<file path="src/rtl/prco_fetch.sv">
// Instruction fetch stage: one outstanding word request, a one-entry instruction
// holding register toward decode, and branch redirect with kill of in-flight data.
// Optional halt-opcode support is compiled in with PRCO_FETCH_HALT_EN.
module prco_fetch #(
   parameter logic [15:0] RESET_PC = 16'h0000
) (
   input  logic        i_clk,
   input  logic        i_reset,
   input  logic        i_en,
   input  logic        i_stall,
   input  logic        i_branch,
   input  logic [15:0] i_branch_target,
   output logic        q_mem_req,
   output logic [15:0] q_mem_addr,
   input  logic        i_mem_ack,
   input  logic [15:0] i_mem_data,
   output logic [15:0] q_instr,
   output logic        q_instr_valid,
   output logic [15:0] q_pc,
   output logic        q_halted,
   output logic [1:0]  q_state
);

   // Memory side: q_mem_req/q_mem_addr stay constant from issue until the cycle
   // with i_mem_ack=1. Decode side: an instruction moves when q_instr_valid=1
   // and i_stall=0.
`ifdef PRCO_FETCH_HALT_EN
   typedef enum logic [1:0] {S_IDLE = 2'd0, S_REQ = 2'd1, S_HOLD = 2'd2, S_HALT = 2'd3} state_t;
`else
   typedef enum logic [1:0] {S_IDLE = 2'd0, S_REQ = 2'd1, S_HOLD = 2'd2} state_t;
`endif

   state_t      state_q, state_d;
   logic [15:0] pc_q, pc_d;
   logic        req_q, req_d;
   logic [15:0] addr_q, addr_d;
   logic [15:0] instr_q, instr_d;
   logic        valid_q, valid_d;
   logic [15:0] ipc_q, ipc_d;
   logic        kill_q, kill_d;
   logic [15:0] next_pc;

`ifdef PRCO_FETCH_HALT_EN
   logic halted_q, halted_d;
`endif

   always_comb begin
      state_d = state_q;
      pc_d    = pc_q;
      req_d   = req_q;
      addr_d  = addr_q;
      instr_d = instr_q;
      valid_d = valid_q;
      ipc_d   = ipc_q;
      kill_d  = kill_q;
`ifdef PRCO_FETCH_HALT_EN
      halted_d = halted_q;
`endif
      // A branch in the same cycle always wins as the next fetch address.
      next_pc = i_branch ? i_branch_target : pc_q;

      case (state_q)
         S_IDLE: begin
            pc_d = next_pc;
            if (i_en) begin
               state_d = S_REQ;
               req_d   = 1'b1;
               addr_d  = next_pc;
            end
         end
         S_REQ: begin
            if (i_mem_ack) begin
               if (i_branch || kill_q) begin
                  // Returned word belongs to an abandoned path.
                  kill_d  = 1'b0;
                  valid_d = 1'b0;
                  pc_d    = next_pc;
                  req_d   = i_en;
                  if (i_en) begin
                     state_d = S_REQ;
                     addr_d  = next_pc;
                  end else begin
                     state_d = S_IDLE;
                  end
               end else begin
                  instr_d = i_mem_data;
                  valid_d = 1'b1;
                  ipc_d   = addr_q;
                  pc_d    = addr_q + 16'd1;
                  req_d   = 1'b0;
                  state_d = S_HOLD;
               end
            end else if (i_branch) begin
               kill_d  = 1'b1;
               valid_d = 1'b0;
               pc_d    = i_branch_target;
            end
         end
         S_HOLD: begin
            if (i_branch || !i_stall) begin
               valid_d = 1'b0;
               pc_d    = next_pc;
`ifdef PRCO_FETCH_HALT_EN
               if (!i_branch && instr_q[15:11] == 5'h1F) begin
                  state_d  = S_HALT;
                  halted_d = 1'b1;
                  req_d    = 1'b0;
               end else
`endif
               if (i_en) begin
                  state_d = S_REQ;
                  req_d   = 1'b1;
                  addr_d  = next_pc;
               end else begin
                  state_d = S_IDLE;
                  req_d   = 1'b0;
               end
            end
         end
`ifdef PRCO_FETCH_HALT_EN
         S_HALT: begin
            req_d   = 1'b0;
            valid_d = 1'b0;
         end
`endif
         default: state_d = S_IDLE;
      endcase
   end

   always_ff @(posedge i_clk) begin
      if (i_reset) begin
         state_q <= S_IDLE;
         pc_q    <= RESET_PC;
         req_q   <= 1'b0;
         addr_q  <= RESET_PC;
         instr_q <= 16'h0000;
         valid_q <= 1'b0;
         ipc_q   <= RESET_PC;
         kill_q  <= 1'b0;
`ifdef PRCO_FETCH_HALT_EN
         halted_q <= 1'b0;
`endif
      end else begin
         state_q <= state_d;
         pc_q    <= pc_d;
         req_q   <= req_d;
         addr_q  <= addr_d;
         instr_q <= instr_d;
         valid_q <= valid_d;
         ipc_q   <= ipc_d;
         kill_q  <= kill_d;
`ifdef PRCO_FETCH_HALT_EN
         halted_q <= halted_d;
`endif
      end
   end

   assign q_mem_req     = req_q;
   assign q_mem_addr    = addr_q;
   assign q_instr       = instr_q;
   assign q_instr_valid = valid_q;
   assign q_pc          = ipc_q;
   assign q_state       = state_q;
`ifdef PRCO_FETCH_HALT_EN
   assign q_halted      = halted_q;
`else
   assign q_halted      = 1'b0;
`endif

endmodule

</file>
<file path="config.mk">
export PLATFORM = asap7
export DESIGN_NAME = prco_fetch
export DESIGN_NICKNAME = d
export VERILOG_FILES = /design/src/rtl/prco_fetch.sv
export SDC_FILE = /design/constraint.sdc
export NUM_CORES = 1
export LEC_CHECK = 0
export BUFFER_PORTS_ARGS = -buffer_cell BUFx2_ASAP7_75t_R
export CAP_MARGIN = 20
export CORE_AREA = 3 3 13.2 13.4
export CORNER = TC
export DETAILED_ROUTE_END_ITERATION = 8
export DIE_AREA = 0 0 16.2 16.4
export PLACE_DENSITY_LB_ADDON = 0.1
export SKIP_LAST_GASP = 1
export SYNTH_ARGS = -nofsm -noshare
export SYNTH_HDL_FRONTEND = slang
export SYNTH_SLANG_ARGS = --single-unit
</file>
<file path="constraint.sdc">
# times in ps, capacitances in fF
create_clock -name i_clk -period 283 [get_ports i_clk]
set_input_delay 42.45 -clock i_clk [delete_from_list [all_inputs] [get_ports i_clk]]
set_output_delay 42.45 -clock i_clk [all_outputs]
set_load 1 [all_outputs]
</file>
======== Word level (Yosys, flattened, before mapping) ========
Cells that the tools add are included.
cells by class
  add/subtract/negate cells ............... 1
  equal/unequal tests ..................... 8
  mux-type cells .......................... 30
  bitwise gates (word level) .............. 1
  reductions and logical operators ........ 14
operator list
  operator                                                                  number
  16-bit 2-to-1 mux                                                         8
  16-bit one-hot mux with 3 select lines                                    2
  16-bit by 1-bit adder with 16-bit output (second input constant)          1
  1-bit 2-to-1 mux                                                          13
  3-bit AND reduction                                                       4
  2-bit 2-to-1 mux                                                          4
  2-bit inequality test (second input constant)                             4
  4-bit AND reduction                                                       2
  2-bit one-hot mux with 3 select lines                                     1
  2-bit nonzero test                                                        2
  3-bit inequality test (second input constant)                             1
  1-bit one-hot mux with 3 select lines                                     1
  3-bit nonzero test                                                        1
  2-bit by 1-bit == test with 1-bit output (second input constant)          1
  2-bit == test (second input constant)                                     1
  2-bit logical NOT                                                         1
  1-bit logical OR                                                          2
  2-bit by 1-bit inequality test with 1-bit output (second input constant)  1
  1-bit one-hot mux with 2 select lines                                     1
  2-bit AND reduction                                                       1
  1-bit logical NOT                                                         1
  1-bit inverter                                                            1
storage, ports and cells
  register bits after elaboration ......... 69
  input bits .............................. 38

======== Logic depth before layout (Yosys ltp) ========
Gate-level depths: netlist of the first run.
  depth after elaboration ................. 5
  depth in mapped cells ................... 8

======== Least setup slack after synthesis of the first run ========
No wires, ideal clock.
  path kind ............................... flip-flop to flip-flop
  start ................................... register addr_q[3], in the netlist q_mem_addr[3]
  end ..................................... register pc_q[13]
  arrival time ............................ 266.4 ps
  data required time ...................... 265.6 ps
  slack ................................... -0.8 ps
  stages on the path, launching flop included .. 7
  buffers on the path ..................... 1
  period minus slack after synthesis ...... 283.8 ps
  cell sequence ........................... DFFHQNx1 -> OR5x1 -> BUFx3 -> OR4x1 -> XNOR2x2 -> AND4x1 -> OA21x2
between the ends
  longest elaborated chain between the ends .. 4
RTL lines
  element                                   line  text
  start: declaration                        36    logic [15:0] addr_q, addr_d;
  start signal: assignment                  147   addr_q <= addr_d;
  16-bit by 1-bit adder with 16-bit output  89    pc_d = addr_q + 16'd1;
  16-bit 2-to-1 mux                         73    if (i_branch || kill_q) begin
  16-bit 2-to-1 mux                         72    if (i_mem_ack) begin
  16-bit one-hot mux with 3 select lines    62    case (state_q)
  end signal: assignment                    145   pc_q <= pc_d;
  end: declaration                          34    logic [15:0] pc_q, pc_d;
No other way between the ends.
A chain may end at the register's enable or synchronous reset.

======== Final worst setup path of the first run ========
  start ................................... register addr_q[4], in the netlist q_mem_addr[4]
  end ..................................... register pc_q[13]
The elaborated chain is that of the path after synthesis.

==> results of run 1 <==
## final timing paths
check / startpoint / end / slack [ps]
hold / removal: i_branch / q_state[1] / 6
hold reg to reg: pc_q[3] / pc_q[3] / 59
setup reg to reg: q_mem_addr[4] / pc_q[13] / 7
setup / recovery: q_mem_addr[4] / pc_q[13] / 7
## kinds of logic (layout without fill, tap and decap cells)
| kind of cell | count (synthesis) | count (layout) | share of synthesized area |
|---|---|---|---|
| AO/OA/AOI/OAI | 118 | 118 | 0.2615 |
| AND/OR/NAND/NOR | 116 | 116 | 0.2055 |
| buffers and inverters | 93 | 193 | 0.1022 |
| flip-flops | 69 | 69 | 0.4006 |
| XOR/XNOR | 9 | 9 | 0.02932 |
| other | 1 | 1 | 0.0008708 |
## power groups by stage
| stage | logic (W) | registers [W] | clock network [W] |
|---|---|---|---|
| after CTS | 0.000130 | 0.000321 | 0.000172 |
| after floorplan | 0.0000870 | 0.000336 | 0 |
| after detailed placement | 0.000129 | 0.000334 | 0 |
| final | 0.000128 | 0.000321 | 0.000168 |
| after global placement | 0.000128 | 0.000334 | 0 |
| after global routing | 0.000135 | 0.000322 | 0.000183 |
## per-stage QoR
step | util | std cells
4_1_cts | 0.5979 | 580
5_1_grt | 0.5979 | 580
6_report | 0.5979 | 580
3_5_place_dp | 0.5844 | 564
2_1_floorplan | - | 406
3_3_place_gp | 0.5844 | 564
## placed cells by master, fill, tap and decap left out, drive strengths merged
master | synthesis | layout
DFFHQN | 69 | 69
OAI21 | 5 | 5
INV | 60 | 64
AOI21 | 6 | 6
OA21 | 5 | 5
AND5 | 1 | 1
AO21 | 31 | 31
OR2 | 23 | 23
AND4 | 2 | 2
AOI211 | 4 | 4
AO32 | 3 | 3
NOR2 | 17 | 17
AND2 | 5 | 5
BUF | 33 | 129
OR3 | 10 | 10
OR4 | 2 | 2
TIELO | 1 | 1
AO22 | 2 | 2
AND3 | 4 | 4
NAND2 | 49 | 49
XNOR2 | 9 | 9
OR5 | 3 | 3
AO221 | 3 | 3
OA211 | 59 | 59
## layer usage
metal / global-route usage / up-vias / wire (microns)
M1: - / 1541 / -
M2: 0.1280 / 2042 / 514
M3: 0.09393 / 202 / 511
M4: 0.02388 / 53 / 134
M5: 0.02651 / 0 / 79
M6: 0 / 0 / 0
M7: 0 / - / 0
## worst min-delay path: stages
cell and delay [ps]:
BUFx2 18, INVx2 11, AND4x1 16
## sequential cells by signal, indices dropped and copies added (netlist names)
register	count
pc_q	16
q_instr	16
q_mem_addr	16
q_pc	16
q_state	2
kill_q	1
q_instr_valid	1
q_mem_req	1
## final cells by class
cell class              count  area [sq um]
fillers                   607         40.78
multi-input cells         243         24.93
flip-flops and latches     69         20.12
repair buffers            117         9.346
inverters                  60         2.668
well taps                  74         2.158
clock buffers              12         1.006
clock inverters             4        0.3645
tie cells                   1       0.04374
==> flow_summary.ini, run 1 <==
[outcome]
status = finished, final reports clean

[power_and_ir_drop]
power_w = 0.0006177
p_int_w = 0.0004352
combPwrFrac = 0.207
p_leak_nw = 56.45
power_frac_clock = 0.273
p_sw_w = 0.0001824
pwr-share-seq = 0.520
powerDensity_mw_per_mm2 = 10190
switching_share = 0.2953
ir_drop_uv = 3398

[detailed_routing]
wl_per_cell_microns = 2.136
vias = 3838
first_pass_iters = 3
finalWirelength_microns = 1239
drc = 0
drtAntennaViolNets = 0
viasPerCell = 6.617
detail_route.iter0.violations = 99

[cells_and_area]
drive_gt1_frac = 0.4644
area_delta_synth_final_pct = 20.73
layout.nets = 539
antenna_cells = 0
design_area_sq_um = 60.64

[placed_design]
postPlaceCellArea_sq_um = 59.27
place_hpwl_microns = 951.5
globalplace.congestion = 0.5414
numPortBuffers = 89
post-place-ws_ps = 13.98

[critical_path]
r2r_cells = 5
crit_buf_inv = 0
critPathKind = reg2reg
start_kind = flip-flop
slowest_delay_ps = 67
cp_top_family = simple AND/OR/NAND/NOR gates
cp_max_fo = 5
worstSetupEndpointType = flip-flop
critical_path_required_ps = 336
cp.depth = 5
slowest_stage = OR5x1
arrival_ps = 329
crit_chain = OR5x1, OR4x1, XNOR2x2, AND4x1, OA21x2

[timing]
grt_setup_unrepaired = false
finalCritPeriodShare = 0.9753
finalHoldViolCount = 0
setup_viol = 0
clock-skew-final_ps = 6.514
min_period_ps = 276.0
finalWorstSetupSlack_ps = 6.985
setup_tns_ps = 0
drv_slew = 0
max_slew_margin = 0.6892
fmax_mhz = 3623
worst_pin_slew_ps = 99.46
holdWs_ps = 5.596

[yosys]
async_flop_share = 0
synth_seq_cells = 69
synth_top_cell_area_share = 0.4006
syn_inst = 406
synth_nets = 444
yosysMostFrequentCell = DFFHQNx1
synthFlopType = DFFHQNx1
yosysUniqueCellTypes = 27
ys_top_cells_by_area = DFFHQNx1 (40%), OA211x2 (14%), NAND2x1 (8.5%), AO21x1 (5.4%), INVx1 (5.0%)
synth_area_sq_um = 50.23
syn_avg_cell_area_sq_um = 0.1237
yosys_warnings = 1
synth_top_cell_by_area = DFFHQNx1
ys_seq_area_frac = 0.4006
synth_common_cells = DFFHQNx1 (69), OA211x2 (59), INVx1 (57)

[clocking]
ctsHtreeMaxLevel = 3
clockBufferDepth = 2
cts_tree = built
clock-sinks = 69
post-cts-setup-buffers = 0
postCtsHoldBufs = 0
cts_root_buf = BUFx2
clk_latency_ps = 65
path_clk_slew_ps = 36
post_cts_resized = 0
cts_made_buffers = 9

[floorplan]
row_count = 37
start_util = 0.4953
die_w_microns = 16.20
die_area_sq_um = 265.7
core-area_sq_um = 101.4
pin_count = 91
fp.dieH_microns = 16.40

[grt]
grt-ovfl-total = 0
grt_max_degree = 46
grt_usage = 0.05537
grt_pass1_wl_microns = 1863
grt_pass1_vias = 3463

[worst_hold_path]
min_delay_path_depth = 3
hold_path_class = in2reg

[flow_run]
drv_cap = 0
(Power assumes the default switching activity.)
==> run 2: changes to the inputs <==
CORE_AREA = 3 3 11.3 15.6   (was 3 3 13.2 13.4)
DIE_AREA = 0 0 14.3 18.6   (was 0 0 16.2 16.4)
TNS_END_PERCENT = 1   (was not set)
==> flow_summary.ini, run 2 (synthesized netlist as in run 1, its figures left out) <==
[outcome]
status = finished, final reports clean

[critical_path]
crit_buf_inv = 0
critPathKind = reg2reg
crit_chain = OR5x1, OR4x1, OR3x1, XNOR2x1, OA211x2
cp_max_fo = 5
slowest_stage = OR5x1
cp_top_family = simple AND/OR/NAND/NOR gates
arrival_ps = 331
slowest_delay_ps = 65
start_kind = flip-flop
critical_path_required_ps = 340
worstSetupEndpointType = flip-flop

[timing]
grt_setup_unrepaired = false
fmax_mhz = 3652
max_slew_margin = 0.7201
drv_slew = 0
worst_pin_slew_ps = 89.57
finalHoldViolCount = 0
clock-skew-final_ps = 4.565
min_period_ps = 273.8
setup_tns_ps = 0
setup_viol = 0
finalCritPeriodShare = 0.9676
finalWorstSetupSlack_ps = 9.163

[flow_run]
drv_cap = 0

[detailed_routing]
wl_per_cell_microns = 2.017
drtAntennaViolNets = 0
finalWirelength_microns = 1202
vias = 3740
viasPerCell = 6.275
detail_route.iter0.violations = 73
first_pass_iters = 4
drc = 0

[floorplan]
die_area_sq_um = 266.0
row_count = 45
pin_count = 91
core-area_sq_um = 100.4
start_util = 0.5004
die_w_microns = 14.30
fp.dieH_microns = 18.60

[placed_design]
numPortBuffers = 89
postPlaceCellArea_sq_um = 59.56
globalplace.congestion = 0.5456
post-place-ws_ps = 13.58
place_hpwl_microns = 930.7
dp.cells = 580

[clocking]
cts_tree = built
post_cts_resized = 0
ctsHtreeMaxLevel = 3
cts_made_buffers = 9
postCtsHoldBufs = 0
clock-sinks = 69
cts_root_buf = BUFx4
clockBufferDepth = 2
post-cts-setup-buffers = 0
path_clk_slew_ps = 25
clk_latency_ps = 63

[grt]
grt_pass1_vias = 3491
grt_usage = 0.05365
grt_pass1_wl_microns = 1832
grt_max_degree = 43
grt-ovfl-total = 0

[cells_and_area]
area_delta_synth_final_pct = 21.97
mostFrequentLayoutCells = BUFx2 (89), DFFHQNx1 (69), OA211x2 (59)
layout.nets = 539
final_core_util = 0.6103
antenna_cells = 0
design_area_sq_um = 61.27
instances_no_fill = 596
drive_gt1_frac = 0.4644
final_common_cell = BUFx2

[power_and_ir_drop]
powerDensity_mw_per_mm2 = 10580
ir_drop_uv = 2677
p_leak_nw = 56.59

[worst_hold_path]
hold_path_class = in2reg
## run 2: cell count changes in the layout (fill, tap and decap cells not counted)
cell    delta
BUFx6f     -3
INVx5      +1
BUFx3      +3
BUFx2      -9
BUFx10     +1
INVx6      -1
BUFx4f     -1
BUFx4      +9
## run 2: metal layers
metal	share of wire	vias up	routed length [microns]	global-route usage
M1	-	1541	-	-
M2	0.39	1982	473	0.1110
M3	0.44	167	533	0.1004
M4	0.11	50	130	0.03063
M5	0.055	0	66	0.02048
M6	0	0	0	0
M7	0	-	0	0
## run 2: worst min-delay path: stages
cell and delay (ps):
BUFx2 21, OR3x1 20, AOI21x1 9
## run 2: per-stage QoR
stage	total power [W]	hold WS [ps]
final	0.0006483	15.66
after CTS	0.0006527	13.88
after floorplan	0.0004225	52.87
after global routing	0.0006687	12.98
after detailed placement	0.0004617	60.54
after global placement	0.0004611	60.17
## run 2: cell type report
class	instances	area [sq um]
Timing Repair Buffer	117	9.171
Multi-Input combinational cell	243	24.93
Tap cell	90	2.624
Sequential cell	69	20.12
Clock inverter	4	0.3499
Tie cell	1	0.04374
Fill cell	615	39.12
Clock buffer	12	1.356
Inverter	60	2.668
## run 2: worst paths after layout
check / from / endpoint / slack (ps) / depth (start not counted)
setup reg to reg: q_mem_addr[4] / pc_q[15] / 9 / 5
hold reg to reg: pc_q[3] / pc_q[3] / 60 / 1
setup / recovery: q_mem_addr[4] / pc_q[15] / 9 / 5
hold / removal: i_mem_ack / q_state[0] / 16 / 3
## run 2: where the power goes
part           internal (W)  switching, W  leakage [nW]
registers          0.000310     0.0000118          15.4
logic             0.0000665     0.0000600          39.1
clock network     0.0000918      0.000108          2.06
total              0.000469      0.000180          56.6
==> run 3: changes to the inputs <==
CORE_AREA = 3 3 11 15.1   (was 3 3 11.3 15.6)
DIE_AREA = 0 0 14 18.1   (was 0 0 14.3 18.6)
clock period = 253 ps   (was 283 ps; I/O delays follow)
==> flow_summary.ini, run 3 (synthesized netlist as in run 1, its figures left out) <==
[power_and_ir_drop]
powerDensity_mw_per_mm2 = 12230
ir_drop_uv = 4450
p_leak_nw = 60.89
power_w = 0.0007741

[detailed_routing]
vias = 3968
finalWirelength_microns = 1229
detail_route.iter0.violations = 103
drc = 0
drtAntennaViolNets = 0
first_pass_iters = 4
wl_per_cell_microns = 2.021
viasPerCell = 6.526

[critical_path]
start_kind = flip-flop
slowest_stage = OR5x1
crit_chain = OR5x1, OR4x1, XNOR2x2, AND4x1, OA21x2
crit_start = q_mem_addr[4]
worstSetupEndpointType = flip-flop
critPathKind = reg2reg
arrival_ps = 323
critical_path_required_ps = 304
cp_top_family = simple AND/OR/NAND/NOR gates
r2r-start = q_mem_addr[4]
crit_buf_inv = 0
cp_max_fo = 6
slowest_delay_ps = 67

[grt]
grt_usage = 0.05901
use_m4 = 0.03143
grt_pass1_vias = 3726
grt_util_m2 = 0.1203
grt_pass1_wl_microns = 1920
grtUsagem3 = 0.1132
grt-ovfl-total = 0
gr-max-usage-layer = M2
grt_max_degree = 41

[clocking]
post_cts_resized = 0
cts_tree = built
path_clk_slew_ps = 23
cts_made_buffers = 9
cts_root_buf = BUFx4
clock-sinks = 69
post-cts-setup-buffers = 0
clockBufferDepth = 2
ctsHtreeMaxLevel = 3
clk_latency_ps = 62

[floorplan]
start_util = 0.5450
core-area_sq_um = 92.16
row_count = 43
die_w_microns = 14
die_area_sq_um = 253.4
pin_count = 91
fp.dieH_microns = 18.10

[timing]
setup_viol = 15
drv_slew = 0
worst_pin_slew_ps = 65.74
fmax_mhz = 3678
max_slew_margin = 0.7946
clock-skew-final_ps = 4.211
grt_setup_unrepaired = true
finalCritPeriodShare = 1.075
finalHoldViolCount = 0
finalWorstSetupSlack_ps = -18.88
min_period_ps = 271.9

[cells_and_area]
drive_gt1_frac = 0.4808
fill_cells = 537
final_common_cell = BUFx2
multi_input_area_sq_um = 24.93
mostFrequentLayoutCells = BUFx2 (91), DFFHQNx1 (69), OA211x2 (59)
area_delta_synth_final_pct = 26.01
antenna_cells = 0
layout.nets = 555
seqCellArea_sq_um = 20.12

[placed_design]
globalplace.congestion = 0.5593
numPortBuffers = 89
place_hpwl_microns = 975.4
post-place-ws_ps = -20.22

[outcome]
status = finished, violations left
violations = negative setup slack

[worst_hold_path]
hold_path_class = in2reg
min_from = i_branch

[flow_run]
drv_cap = 0
## run 3: cell types whose count changed in the layout (fill, tap and decap cells not counted), sizes merged
cell / delta
INV: -3
BUF: +19
## run 3: worst register-to-register path, stage by stage (launching register included)
cell	delay (ps)
DFFHQNx1	55
OR5x1	67
OR4x1	52
XNOR2x2	34
AND4x1	31
OA21x2	23
## run 3: area by class of cell
| cell class | count | share of cell area |
|---|---|---|
| Multi-Input combinational cell | 243 | 0.3939 |
| Sequential cell | 69 | 0.3179 |
| Timing Repair Buffer | 133 | 0.1725 |
| Inverter | 60 | 0.04216 |
| Tap cell | 86 | 0.03962 |
| Clock buffer | 15 | 0.03202 |
| Clock inverter | 1 | 0.001152 |
| Tie cell | 1 | 0.0006911 |
## run 3: timing repair
action / CTS / global route
endpoints found under the hold margin: 0 / 0
hold buffers: 0 / 0
endpoints found under the setup margin: 9 / 30
## run 3: path summary, 6_finish.rpt
kind | to | cells past startpoint | slack [ps]
setup / recovery | pc_q[13] | 5 | -19
hold / removal | q_state[1] | 3 | 8
setup reg to reg | pc_q[13] | 5 | -19
hold reg to reg | pc_q[11] | 1 | 60
## run 3: through the flow
stage	cell area, sq um	TNS, ps	hold slack, ps	instances	utilization
6_report	63.29	-109.9	7.864	608	0.6868
5_1_grt	63.29	-261.6	4.981	608	0.6868
4_1_cts	63.29	-99.06	5.789	608	0.6868
3_5_place_dp	61.19	-89.46	60.23	592	0.6640
3_3_place_gp	61.19	-69.59	60.05	592	0.6640
2_1_floorplan	50.23	-545.4	48.37	406	-
## run 3: metal layers
layer	share of wire	up-vias	routed length, microns
M2	0.35	2100	434
M5	0.055	0	67
M3	0.46	233	563
M6	0	0	0
M4	0.13	61	164
M1	-	1574	-
M7	0	-	0
## run 3: power breakdown
group          leakage [nW]  internal (W)  switching, W
Sequential             15.4      0.000347     0.0000129
Clock                  2.75      0.000152      0.000114
Combinational          42.7     0.0000787     0.0000689
Total                  60.9      0.000578      0.000196
